===== config.mk =====
export PLATFORM = asap7
export DESIGN_NAME = fu_alu_share_arb
export DESIGN_NICKNAME = d
export VERILOG_FILES = /design/src/rtl/tta_alu_pkg.sv /design/src/rtl/rr_arbiter_nreq.sv /design/src/rtl/fu_alu_share_arb.sv
export SDC_FILE = /design/constraint.sdc
export NUM_CORES = 1
export LEC_CHECK = 0
export BUFFER_PORTS_ARGS = -buffer_cell BUFx4_ASAP7_75t_R
export CAP_MARGIN = 20
export CORE_MARGIN = 1
export CORE_UTILIZATION = 44
export CORNER = TC
export DETAILED_ROUTE_END_ITERATION = 6
export GPL_TIMING_DRIVEN = 0
export PLACE_DENSITY_LB_ADDON = 0.05
export SLEW_MARGIN = 20
export SYNTH_ARGS = -nofsm -noshare
export SYNTH_HDL_FRONTEND = slang
export SYNTH_SLANG_ARGS = --single-unit

===== constraint.sdc =====
# times in ps, capacitances in fF
create_clock -name clk -period 240 [get_ports clk]
set_input_delay 12 -clock clk [delete_from_list [all_inputs] [get_ports clk]]
set_output_delay 12 -clock clk [all_outputs]
set_load 10 [all_outputs]

===== src/rtl/tta_alu_pkg.sv =====
// Shared types and constants for TTA ALU function-unit sharing blocks.
package tta_alu_pkg;

  localparam int unsigned DATAW = 32;
  localparam int unsigned OPCW  = 4;

  // ALU opcodes; 13..15 fall through to the FU's compare path
  localparam logic [OPCW-1:0] OPC_ADD  = OPCW'(0);
  localparam logic [OPCW-1:0] OPC_AND  = OPCW'(1);
  localparam logic [OPCW-1:0] OPC_EQ   = OPCW'(2);
  localparam logic [OPCW-1:0] OPC_GT   = OPCW'(3);
  localparam logic [OPCW-1:0] OPC_GTU  = OPCW'(4);
  localparam logic [OPCW-1:0] OPC_IOR  = OPCW'(5);
  localparam logic [OPCW-1:0] OPC_SHL  = OPCW'(6);
  localparam logic [OPCW-1:0] OPC_SHR  = OPCW'(7);
  localparam logic [OPCW-1:0] OPC_SHRU = OPCW'(8);
  localparam logic [OPCW-1:0] OPC_SUB  = OPCW'(9);
  localparam logic [OPCW-1:0] OPC_SXHW = OPCW'(10);
  localparam logic [OPCW-1:0] OPC_SXQW = OPCW'(11);
  localparam logic [OPCW-1:0] OPC_XOR  = OPCW'(12);

  typedef enum logic [1:0] {
    ST_IDLE  = 2'd0,
    ST_ISSUE = 2'd1,
    ST_CAPT  = 2'd2,
    ST_RESP  = 2'd3
  } arb_state_e;

  // One latched request: opcode, trigger operand a, second operand b
  typedef struct packed {
    logic [OPCW-1:0]  opcode;
    logic [DATAW-1:0] a;
    logic [DATAW-1:0] b;
  } alu_req_t;

endpackage


===== src/rtl/rr_arbiter_nreq.sv =====
// Combinational round-robin pick: first set request at or after ptr, wrapping.
module rr_arbiter_nreq #(
  parameter int unsigned NREQ = 4,
  parameter int unsigned IDW  = 2
) (
  input  logic [NREQ-1:0] req,
  input  logic [IDW-1:0]  ptr,
  output logic [NREQ-1:0] grant,
  output logic [IDW-1:0]  grant_idx,
  output logic            grant_valid
);

  logic           hi_valid;
  logic [IDW-1:0] hi_idx;
  logic [IDW-1:0] lo_idx;

  // Descending scan: lowest request overall (wrap case) and lowest at/after ptr
  always_comb begin
    hi_valid    = 1'b0;
    hi_idx      = '0;
    lo_idx      = '0;
    grant_valid = 1'b0;
    grant       = '0;
    for (int i = int'(NREQ) - 1; i >= 0; i--) begin
      if (req[i]) begin
        grant_valid = 1'b1;
        lo_idx      = IDW'(i);
        if (i >= int'(ptr)) begin
          hi_valid = 1'b1;
          hi_idx   = IDW'(i);
        end
      end
    end
    grant_idx = hi_valid ? hi_idx : lo_idx;
    if (grant_valid) grant[grant_idx] = 1'b1;
  end

endmodule


===== src/rtl/fu_alu_share_arb.sv =====
// Shares one latency-1 ALU function unit among NREQ requesters, round-robin,
// one operation in flight. Optional perf counters: define FU_ARB_PERFCNT_EN.
module fu_alu_share_arb
  import tta_alu_pkg::*;
#(
  parameter int unsigned NREQ = 4,
  parameter int unsigned IDW  = 2
) (
  input  logic                  clk,
  input  logic                  reset,
  input  logic [NREQ-1:0]       req_valid,
  output logic [NREQ-1:0]       req_ready,
  input  logic [NREQ*OPCW-1:0]  req_opcode,
  input  logic [NREQ*DATAW-1:0] req_a,
  input  logic [NREQ*DATAW-1:0] req_b,
  output logic                  resp_valid,
  input  logic                  resp_ready,
  output logic [IDW-1:0]        resp_id,
  output logic [DATAW-1:0]      resp_data,
  output logic [DATAW-1:0]      fu_t1data,
  output logic [OPCW-1:0]       fu_t1opcode,
  output logic                  fu_t1load,
  output logic [DATAW-1:0]      fu_o1data,
  output logic                  fu_o1load,
  input  logic [DATAW-1:0]      fu_r1data,
`ifdef FU_ARB_PERFCNT_EN
  output logic [31:0]           perf_busy,
  output logic [31:0]           perf_lock,
`endif
  input  logic                  glock
);

  arb_state_e      state_q, state_d;
  logic [IDW-1:0]  rr_q, rr_d;
  logic [IDW-1:0]  id_q, id_d;
  alu_req_t        hold_q, hold_d;
  logic [NREQ-1:0] req_ready_d;
  logic            resp_valid_d;
  logic [IDW-1:0]  resp_id_d;
  logic [DATAW-1:0] resp_data_d;

  logic [NREQ-1:0] win_grant;
  logic [IDW-1:0]  win_idx;
  logic            win_valid;
  alu_req_t        win_req;

  rr_arbiter_nreq #(.NREQ(NREQ), .IDW(IDW)) u_arb (
    .req        (req_valid),
    .ptr        (rr_q),
    .grant      (win_grant),
    .grant_idx  (win_idx),
    .grant_valid(win_valid)
  );

  // Select the winning requester's payload
  always_comb begin
    win_req = '0;
    for (int i = 0; i < int'(NREQ); i++) begin
      if (win_idx == IDW'(i)) begin
        win_req.opcode = req_opcode[i*OPCW +: OPCW];
        win_req.a      = req_a[i*DATAW +: DATAW];
        win_req.b      = req_b[i*DATAW +: DATAW];
      end
    end
  end

  // State, pointer, holding and response registers
  always_ff @(posedge clk or negedge reset) begin
    if (!reset) begin
      state_q    <= ST_IDLE;
      rr_q       <= '0;
      id_q       <= '0;
      hold_q     <= '0;
      req_ready  <= '0;
      resp_valid <= 1'b0;
      resp_id    <= '0;
      resp_data  <= '0;
    end else begin
      state_q    <= state_d;
      rr_q       <= rr_d;
      id_q       <= id_d;
      hold_q     <= hold_d;
      req_ready  <= req_ready_d;
      resp_valid <= resp_valid_d;
      resp_id    <= resp_id_d;
      resp_data  <= resp_data_d;
    end
  end

  // Next-state and register-update decode
  always_comb begin
    state_d      = state_q;
    rr_d         = rr_q;
    id_d         = id_q;
    hold_d       = hold_q;
    req_ready_d  = '0;
    resp_valid_d = resp_valid;
    resp_id_d    = resp_id;
    resp_data_d  = resp_data;
    unique case (state_q)
      ST_IDLE: begin
        if (win_valid) begin
          req_ready_d = win_grant;
          hold_d      = win_req;
          id_d        = win_idx;
          rr_d        = (win_idx == IDW'(NREQ - 1)) ? '0 : win_idx + IDW'(1);
          state_d     = ST_ISSUE;
        end
      end
      ST_ISSUE: begin
        if (!glock) state_d = ST_CAPT;
      end
      ST_CAPT: begin
        if (!glock) begin
          resp_data_d  = fu_r1data;
          resp_id_d    = id_q;
          resp_valid_d = 1'b1;
          state_d      = ST_RESP;
        end
      end
      ST_RESP: begin
        if (resp_ready) begin
          resp_valid_d = 1'b0;
          state_d      = ST_IDLE;
        end
      end
      default: state_d = ST_IDLE;
    endcase
  end

  // FU data follows the holding regs; only the strobes depend on state
  assign fu_t1data   = hold_q.a;
  assign fu_o1data   = hold_q.b;
  assign fu_t1opcode = hold_q.opcode;
  assign fu_t1load   = (state_q == ST_ISSUE);
  assign fu_o1load   = (state_q == ST_ISSUE);

`ifdef FU_ARB_PERFCNT_EN
  // Saturating busy and glock-stall cycle counters
  always_ff @(posedge clk or negedge reset) begin
    if (!reset) begin
      perf_busy <= '0;
      perf_lock <= '0;
    end else begin
      if (state_q != ST_IDLE && perf_busy != 32'hFFFF_FFFF)
        perf_busy <= perf_busy + 32'd1;
      if ((state_q == ST_ISSUE || state_q == ST_CAPT) && glock && perf_lock != 32'hFFFF_FFFF)
        perf_lock <= perf_lock + 32'd1;
    end
  end
`endif

endmodule


==> results of run 1 <==
==> Yosys cell counts, drive strengths merged <==
master / n / share of area
AOI221: 1 / 0.0019
NOR2: 33 / 0.026
DFFASRHQN: 113 / 0.39
OAI21: 3 / 0.0032
AND3: 6 / 0.0048
OA22: 68 / 0.090
AOI21: 3 / 0.0032
AO32: 2 / 0.0021
TIEHI: 1 / 0.00040
OA21: 77 / 0.071
AND2: 2 / 0.0016
AO21: 40 / 0.032
NAND2: 7 / 0.0066
AOI211: 1 / 0.0016
INV: 117 / 0.047
AO221: 69 / 0.091
OR3: 2 / 0.0016
NAND3: 1 / 0.0026
OR2: 3 / 0.0032
OA211: 142 / 0.15
BUF: 92 / 0.072
==> registers in the layout, summed over array words and instances, names as in the netlist <==
signal       flops
resp_valid       1
resp_id          2
fu_t1data       32
state_q          2
rr_q             2
fu_t1opcode      4
resp_data       32
req_ready        4
fu_o1data       32
id_q             2
==> stage by stage <==
| stage | setup TNS (ps) | utilization |
|---|---|---|
| 2_1_floorplan | -1247 | - |
| 3_3_place_gp | -3369 | 0.655 |
| 3_5_place_dp | -3490 | 0.659 |
| 4_1_cts | -3040 | 0.779 |
| 5_1_grt | -3477 | 0.800 |
| 6_report | -3123 | 0.800 |
==> final cells by class <==
type                       count  area (sq um)  area share
tap                          116          3.38      0.0171
sequential                   113          42.8       0.217
inverter                     117          5.28      0.0267
timing repair inverter         1        0.0875    0.000443
clock inverter                13          1.65     0.00834
timing repair buffer         791          71.7       0.363
tie                          113          4.94      0.0250
multi-input combinational    460          54.5       0.276
buffer                        90          9.45      0.0478
clock buffer                  19          3.75      0.0190
==> layer usage <==
layer	vias up	routed length, microns
M3	1257	2080
M7	-	0
M5	4	322
M4	255	711
M6	4	0
M1	4648	-
M2	6702	1290
==> worst min-delay path: cells and delay by family <==
family | cells | cell delay (ps)
AO/OA/AOI/OAI | 4 | 73
buffers and inverters | 1 | 15
==> worst min path at each step <==
stage	depth (start not counted)	startpoint	slack [ps]	to
after floorplan	0	reset	-9	fu_o1data[0]
after CTS	4	fu_r1data[19]	-11	resp_data[19]
after global placement	2	fu_r1data[0]	44	resp_data[0]
final	5	req_valid[3]	1	fu_o1data[6]
after global routing	4	req_b[57]	0.2	fu_o1data[25]
after detailed placement	1	reset	35	resp_data[6]
==> timing repair <==
action | CTS | global route
setup buffers | 18 | 10
pin swaps | 13 | 12
gates cloned | 1 | 4
hold endpoints to repair | 143 | 41
endpoints found under the setup margin | 111 | 107
resized for setup | 27 | 22
hold buffers | 297 | 41
==> cell families after synthesis <==
kind of cell           after synthesis  synth area share
AOI/OAI and AO/OA                  406             0.446
buffers and inverters              209             0.119
DFF                                113             0.388
other                                1          0.000396
and+or+nand+nor                     54            0.0465
==> power groups by stage <==
stage          sequential, mW  clock, mW  combinational, mW
3_3_place_gp             1.11          0               3.51
6_report                 1.10      0.634               3.84
2_1_floorplan            1.10          0               2.66
5_1_grt                  1.12      0.654               3.95
4_1_cts                  1.10      0.635               3.72
3_5_place_dp             1.11          0               3.53
==> results_dict.tcl, run 1 <==
set metrics [dict create \
    arrival_ps 365 \
    critPathBufInv 4 \
    timing.hold.ws_ps 1.43 \
    setup_viol 74 \
    drt_iter0_drc 409 \
    powerDensity_nw_per_um2 28300 \
    synth-seq-cells 113 \
    hpwlAfterDp_microns 2910 \
    gp_congestion 0.605 \
    cp_max_fo 7 \
    cp_cell_sequence "BUFx6f -> INVx6 -> OA211x2 -> BUFx6f -> BUFx6f -> OA211x2 -> OA21x2 -> OA22x2" \
    endpoint "fu_o1data[10]" \
    place_inst 1432 \
    drive_gt1_frac 0.708 \
    hold_path_class "in -> reg" \
    final_cell_mix "BUFx4, BUFx2, OA211x2" \
    vias 12900 \
    wl_microns 4400 \
    hold_violations 0 \
    die_h_microns 17.8 \
    fin_cells 1833 \
    cts_tree "done" \
    layout.nets 2016 \
    crit_start "rr_q[1]" \
    slowest_stage "DFFASRHQNx1" \
    p_int_mw 3.04 \
    period_minus_slack_ps 288 \
    setup_slack_ps -48.2 \
    root_buffer "BUFx4" \
    swShare 0.455 \
    wl_per_cell_microns 2.40 \
    cts_buffer_depth 2 \
    finalCritPeriodShare 1.20 \
    drc 0 \
    critPathKind "reg -> reg" \
    power_frac_clock 0.114 \
    m2_usage 0.331 \
    grt_pass1_vias 11900 \
    globalRouteOverflowTotal 0 \
    seqPwrFrac 0.198 \
    dpl_cell_area_sq_um 163 \
    rsz0062_at_grt "yes" \
    coreArea_sq_um 247 \
    reg2reg_to "fu_o1data[10]" \
    drt_first_pass_iters 4 \
    fin_area_sq_um 198 \
    clk_latency_ps 84 \
    grt.m3_usage 0.307 \
    vias_per_cell 7.02 \
    drtAntennaViolNets 0 \
    ir_worst_vdd_uv 16000 \
    fmax_mhz 3470 \
    path_clk_slew_ps 16 \
    r2r_cells 8 \
    worstPathRequired_ps 317 \
    final_common_cell "BUFx4" \
    postSynthCellCount 783 \
    synth_warnings 1 \
    grt.busiest_layer "M2" \
    grtUsagem4 0.0723 \
    start_kind "flop" \
    r2r_start "rr_q[1]" \
    finalPower_mw 5.58 \
    grt.total_usage 0.158 \
    leakage_nw 169 \
    crit_cells 8 \
    max_stage_delay_ps 58 \
    violations "negative setup slack" \
    cp_common_cell "BUFx6f" \
    relSlewSlack 0.418 \
    crit_family "compound AO/OA/AOI/OAI gates" \
    r2r_slack_ps -48 \
    maxCapViolations 0 \
    syn_area_sq_um 110 \
    status "complete, but fails checks" \
    yosysSeqAreaShare 0.388 \
    pre_cts_ws_ps -50.8 \
    start_util 0.447 \
    htreeDepth 4 \
    die_x_microns 17.8 \
    fillers 1124 \
    slew_viol_final 0 \
    grt_pass1_wl_microns 6360 \
    areaGrowthSynthToFinish_pct 79.1 \
    diodes 0 \
    ys_types 28 \
    io_pins 421 \
    tightest_slew_ps 186 \
    p_comb_frac 0.689 \
    cts.sinks 113 \
    p_sw_mw 2.54 \
    endpoint_kind "flop" \
    die_area_sq_um 318 \
    rows 58 \
    skew_ps 4.66 \
    io_buffers 419 \
    cts-buffers-inserted 17 \
    grt_max_degree 40 \
    syn_area_per_cell_sq_um 0.141 \
]
No activity file was read; power rests on OpenSTA's default activity.
==> run 2, diff against run 1 <==
Settings changed: CORE_MARGIN 1 to 1.5.
==> run 2 against run 1 <==
  * Cell count down 0.44%
  * Sequential power about the same
  * Critical endpoint is now fu_t1data[30]
  * Critical path depth stayed put
  * Maximum frequency increased by 0.69%
  * Non-clock buffer count decreased by 7
  * Worst setup slack gained 2.0 ps
  * Final area is essentially flat
  * Largest cell class unchanged
  * Largest power group unchanged
  * Global-route usage down 1.1 points
  * The run still ends with negative setup slack unresolved
  * Combinational power about the same
==> results_dict.tcl, run 2 (synthesis gave the netlist of run 1 again) <==
set metrics [dict create \
    vias_per_cell 7.11 \
    endpoint "fu_t1data[30]" \
    grt_max_degree 35 \
    drt_first_pass_iters 5 \
    clk_latency_ps 83 \
    drive_gt1_frac 0.706 \
    hold_path_class "in -> reg" \
    crit_start "rr_q[0]" \
    die_h_microns 18.8 \
    wl_microns 4600 \
    die_x_microns 18.8 \
    hpwlAfterDp_microns 3150 \
    drc 0 \
    maxCapViolations 0 \
    grt_pass1_vias 11800 \
    arrival_ps 362 \
    slew_viol_final 0 \
    endpoint_kind "flop" \
    rsz0062_at_grt "yes" \
    setup_tns_ps -3004 \
    reg2reg_to "fu_t1data[30]" \
    vias 13000 \
    drt_iter0_drc 512 \
    htreeDepth 4 \
    powerDensity_nw_per_um2 28300 \
    wl_per_cell_microns 2.52 \
    cts-buffers-inserted 17 \
    cp_max_fo 10 \
    worstPathRequired_ps 316 \
    start_kind "flop" \
    cts_buffer_depth 2 \
    skew_ps 4.72 \
    finalCritPeriodShare 1.19 \
    r2r_slack_ps -46 \
    final_common_cell "BUFx4" \
    start_util 0.445 \
    cts.sinks 113 \
    leakage_nw 169 \
    setup_slack_ps -46.2 \
    period_minus_slack_ps 286 \
    grt.busiest_layer "M2" \
    hold_violations 0 \
    status "complete, but fails checks" \
    critPathKind "reg -> reg" \
    io_buffers 419 \
    grt_pass1_wl_microns 6640 \
    die_area_sq_um 355 \
    relSlewSlack 0.635 \
    ir_worst_vdd_uv 16100 \
    tightest_slew_ps 117 \
    root_buffer "BUFx4" \
    coreArea_sq_um 248 \
    rows 58 \
    setup_viol 73 \
    fillers 1146 \
    diodes 0 \
    path_clk_slew_ps 18 \
    grt.m3_usage 0.274 \
    fmax_mhz 3490 \
    io_pins 421 \
    areaGrowthSynthToFinish_pct 79.2 \
    layout.nets 2008 \
    violations "negative setup slack" \
    drtAntennaViolNets 0 \
    r2r_start "rr_q[0]" \
    r2r_cells 8 \
    m2_usage 0.303 \
    globalRouteOverflowTotal 0 \
    grtUsagem4 0.0783 \
    timing.hold.ws_ps 2.88 \
    cts_tree "done" \
    final_cell_mix "BUFx4, BUFx2, OA211x2, INVx1" \
    grt.total_usage 0.147 \
    gp_congestion 0.582 \
]
[run 2: cell types whose count changed in the layout (fill, tap and decap cells not counted), sizes merged]
cell     delta
BUF         -6
CKINVDC     +1
INV         -3
[run 2: layout make-up]
class	instances	area [sq um]	share of cell area
multi-input combinational	460	54.6	0.276
clock inverter	12	1.79	0.00907
tap	116	3.38	0.0171
sequential	113	42.8	0.217
timing repair buffer	783	71.3	0.361
tie	113	4.94	0.0250
buffer	91	9.65	0.0488
clock buffer	20	3.92	0.0198
inverter	117	5.28	0.0267
[run 2: layer usage]
metal	wire length (microns)	share of wire
M2	1390	0.30
M3	2070	0.45
M4	758	0.16
M5	377	0.082
M6	0	0
M7	0	0
[run 2: per-stage QoR]
step           total power, mW  instance area, sq um  setup WS [ps]  cells   util
6_report                  5.60                   198          -46.2   1825  0.798
4_1_cts                   5.51                   193          -44.1   1775  0.780
5_1_grt                   5.74                   198          -50.6   1825  0.798
3_3_place_gp              4.62                   162          -48.2   1430  0.653
2_1_floorplan             3.76                   116          -25.8    895      -
3_5_place_dp              4.64                   163          -49.5   1433  0.657
[run 2: worst min path at each step]
stage	from	endpoint	slack [ps]	cells after the start
2_1_floorplan	reset	fu_o1data[0]	-9	0
3_3_place_gp	fu_r1data[25]	resp_data[25]	44	2
3_5_place_dp	reset	resp_data[7]	25	1
4_1_cts	req_a[25]	fu_t1data[25]	0.005	4
5_1_grt	req_a[57]	fu_t1data[25]	0.005	4
6_report	req_b[43]	fu_o1data[11]	3	4
[run 2: where the power goes]
group,total (mW),switching (mW),internal (mW)
logic,3.85,2.14,1.71
registers,1.11,0.124,0.982
clock network,0.647,0.283,0.364
total,5.60,2.54,3.06
[run 2: repair_timing]
action                                  4_1_cts  5_1_grt
endpoints found under the hold margin       182       40
endpoints found under the setup margin      110      106
setup buffers                                17        6
gates resized for setup                      40       17
pin swaps                                     4        2
cloned                                        3        1
hold buffers                                291       43
[run 2: worst max-delay path, stage by stage (launching register included)]
cell,delay (ps)
DFFASRHQNx1,60
BUFx6f,24
NAND2x2,11
OA211x2,53
BUFx6f,28
BUFx12f,19
OA211x2,31
OA21x2,24
OA22x2,25
==> run 3, diff against run 2 <==
==> constraint.sdc (replaced) <==
# times in ps, capacitances in fF
create_clock -name clk -period 240 [get_ports clk]
set_input_delay 48 -clock clk [delete_from_list [all_inputs] [get_ports clk]]
set_output_delay 48 -clock clk [all_outputs]
set_load 10 [all_outputs]
==> run 3 against run 2 <==
  * The flow still finishes with violations (negative setup slack)
  * Count of clock-buffer cells in the layout decreased by 1
  * Clock skew about the same
  * Die area unchanged
  * Sequential cell count unchanged
  * Final area decreased by 6.6%
  * Utilization decreased by 5.3 points
  * Critical path depth unchanged
  * Cell count decreased by 14%
  * Via count decreased by 9.6%
  * Power increased by 6.0%
  * Critical path type unchanged
==> results_dict.tcl, run 3 (synthesis gave the netlist of run 1 again) <==
set metrics [dict create \
    final_cell_mix "BUFx4, OA211x2, BUFx6f, DFFASRHQNx1, TIEHIx1" \
    grt_max_degree 47 \
    vias 11700 \
    slowest_stage "DFFASRHQNx1" \
    route.m4.wl_microns 718 \
    path_clk_slew_ps 15 \
    hpwlAfterDp_microns 3130 \
    fin_cells 1577 \
    die_area_sq_um 355 \
    fmax_mhz 3490 \
    start_kind "flop" \
    endpoint_kind "flop" \
    multiInputGateArea_sq_um 54.5 \
    cts.sinks 113 \
    diodes 0 \
    arrival_ps 362 \
    grt_pass1_vias 10800 \
    start_util 0.445 \
    critPathKind "reg -> reg" \
    skew_ps 4.74 \
    areaGrowthSynthToFinish_pct 67.3 \
    cts-buffers-inserted 17 \
    ff_latch_area_sq_um 42.8 \
    die_x_microns 18.8 \
    io_pins 421 \
    max_stage_delay_ps 58 \
    slew_viol_final 0 \
    relSlewSlack 0.696 \
    drive_gt1_frac 0.673 \
    hold_violations 0 \
    powerDensity_nw_per_um2 32200 \
    drt_first_pass_iters 4 \
    setup_tns_ps -3117 \
    gp_congestion 0.595 \
    wl_per_cell_microns 2.75 \
    drtAntennaViolNets 0 \
    leakage_nw 163 \
    coreArea_sq_um 248 \
    ir_worst_vdd_uv 18300 \
    drt_iter0_drc 476 \
    die_h_microns 18.8 \
    wl_m2_microns 1310 \
    wl_microns 4330 \
    fillers 1207 \
    cp_max_fo 10 \
    grt.total_usage 0.139 \
    tightest_slew_ps 97.2 \
    violations "negative setup slack" \
    globalRouteOverflowTotal 0 \
    worstPathRequired_ps 316 \
    pre_cts_ws_ps -62.8 \
    maxCapViolations 0 \
    cts_buffer_depth 2 \
    grt_pass1_wl_microns 6210 \
    place_inst 1432 \
    htreeDepth 4 \
    drc 0 \
    rows 58 \
    rsz0062_at_grt "yes" \
    io_buffers 419 \
    setup_slack_ps -46.6 \
    cts_tree "done" \
    layout.nets 1760 \
    setup_viol 79 \
    period_minus_slack_ps 287 \
    root_buffer "BUFx4" \
    cp_cell_sequence "BUFx6f -> INVx6 -> OA211x2 -> BUFx6f -> BUFx12f -> OA211x2 -> OA21x2 -> OA22x2" \
    status "complete, but fails checks" \
    hold_path_class "in -> reg" \
    vias_per_cell 7.44 \
    finalCritPeriodShare 1.19 \
    clk_latency_ps 84 \
    final_common_cell "BUFx4" \
    wl_m3_microns 1940 \
]
-- run 3: critical path: cells and delay by family, from the launching register on --
kind                   cells  cell delay, ps
AOI/OAI and AO/OA          4             134
DFF                        1              58
buffers and inverters      4              83
-- run 3: per-stage QoR --
stage | cell area, sq um | utilization | hold WS [ps] | power (mW)
6_report | 185 | 0.745 | 4.69 | 5.94
5_1_grt | 185 | 0.745 | 0.711 | 6.08
4_1_cts | 179 | 0.724 | 3.61 | 5.64
3_3_place_gp | 162 | 0.654 | 71.5 | 4.64
2_1_floorplan | 116 | - | 26.8 | 3.77
3_5_place_dp | 163 | 0.658 | 70.4 | 4.66
-- run 3: area by class of cell --
type	count	share of cell area
Buffer	91	0.0523
Clock inverter	13	0.00893
Clock buffer	19	0.0203
Tap cell	116	0.0183
Inverter	117	0.0305
Tie cell	113	0.0268
Sequential cell	113	0.232
Timing Repair Buffer	535	0.315
Multi-Input combinational cell	460	0.295
-- run 3: power breakdown --
group	internal, mW	switching (mW)	leakage (nW)
Sequential	0.982	0.126	20.3
Combinational	1.97	2.22	136
Clock	0.351	0.282	7.06
Total	3.31	2.63	163
-- run 3: final timing paths --
path                                     from            end  slack (ps)  cells after the start
worst max-delay path                  rr_q[1]  fu_t1data[30]         -47                      8
worst min-delay path               resp_ready     state_q[1]           5                      3
worst max register to register        rr_q[1]  fu_t1data[30]         -47                      8
worst min register to register  fu_t1data[19]  fu_t1data[19]          74                      2
max in group asynchronous               reset   req_ready[1]         110                      5
min in group asynchronous               reset   fu_t1data[6]           7                      3
-- run 3: repair_timing --
| item | in CTS | in global routing |
|---|---|---|
| setup endpoints to repair | 214 | 198 |
| gates cloned | 3 | 0 |
| endpoints found under the hold margin | 72 | 0 |
| gates resized for setup | 150 | 132 |
| setup buffers | 54 | 20 |
| pin swaps | 6 | 8 |
| hold buffers | 37 | 0 |
-- run 3: layer usage --
layer  vias up  track usage  part of all wire
M1        4136            -                 -
M2        6155        0.284              0.30
M3        1159        0.252              0.45
M5           6       0.0721             0.081
M4         267       0.0812              0.17
M7           -            0           0.00069
M6           2            0                 0
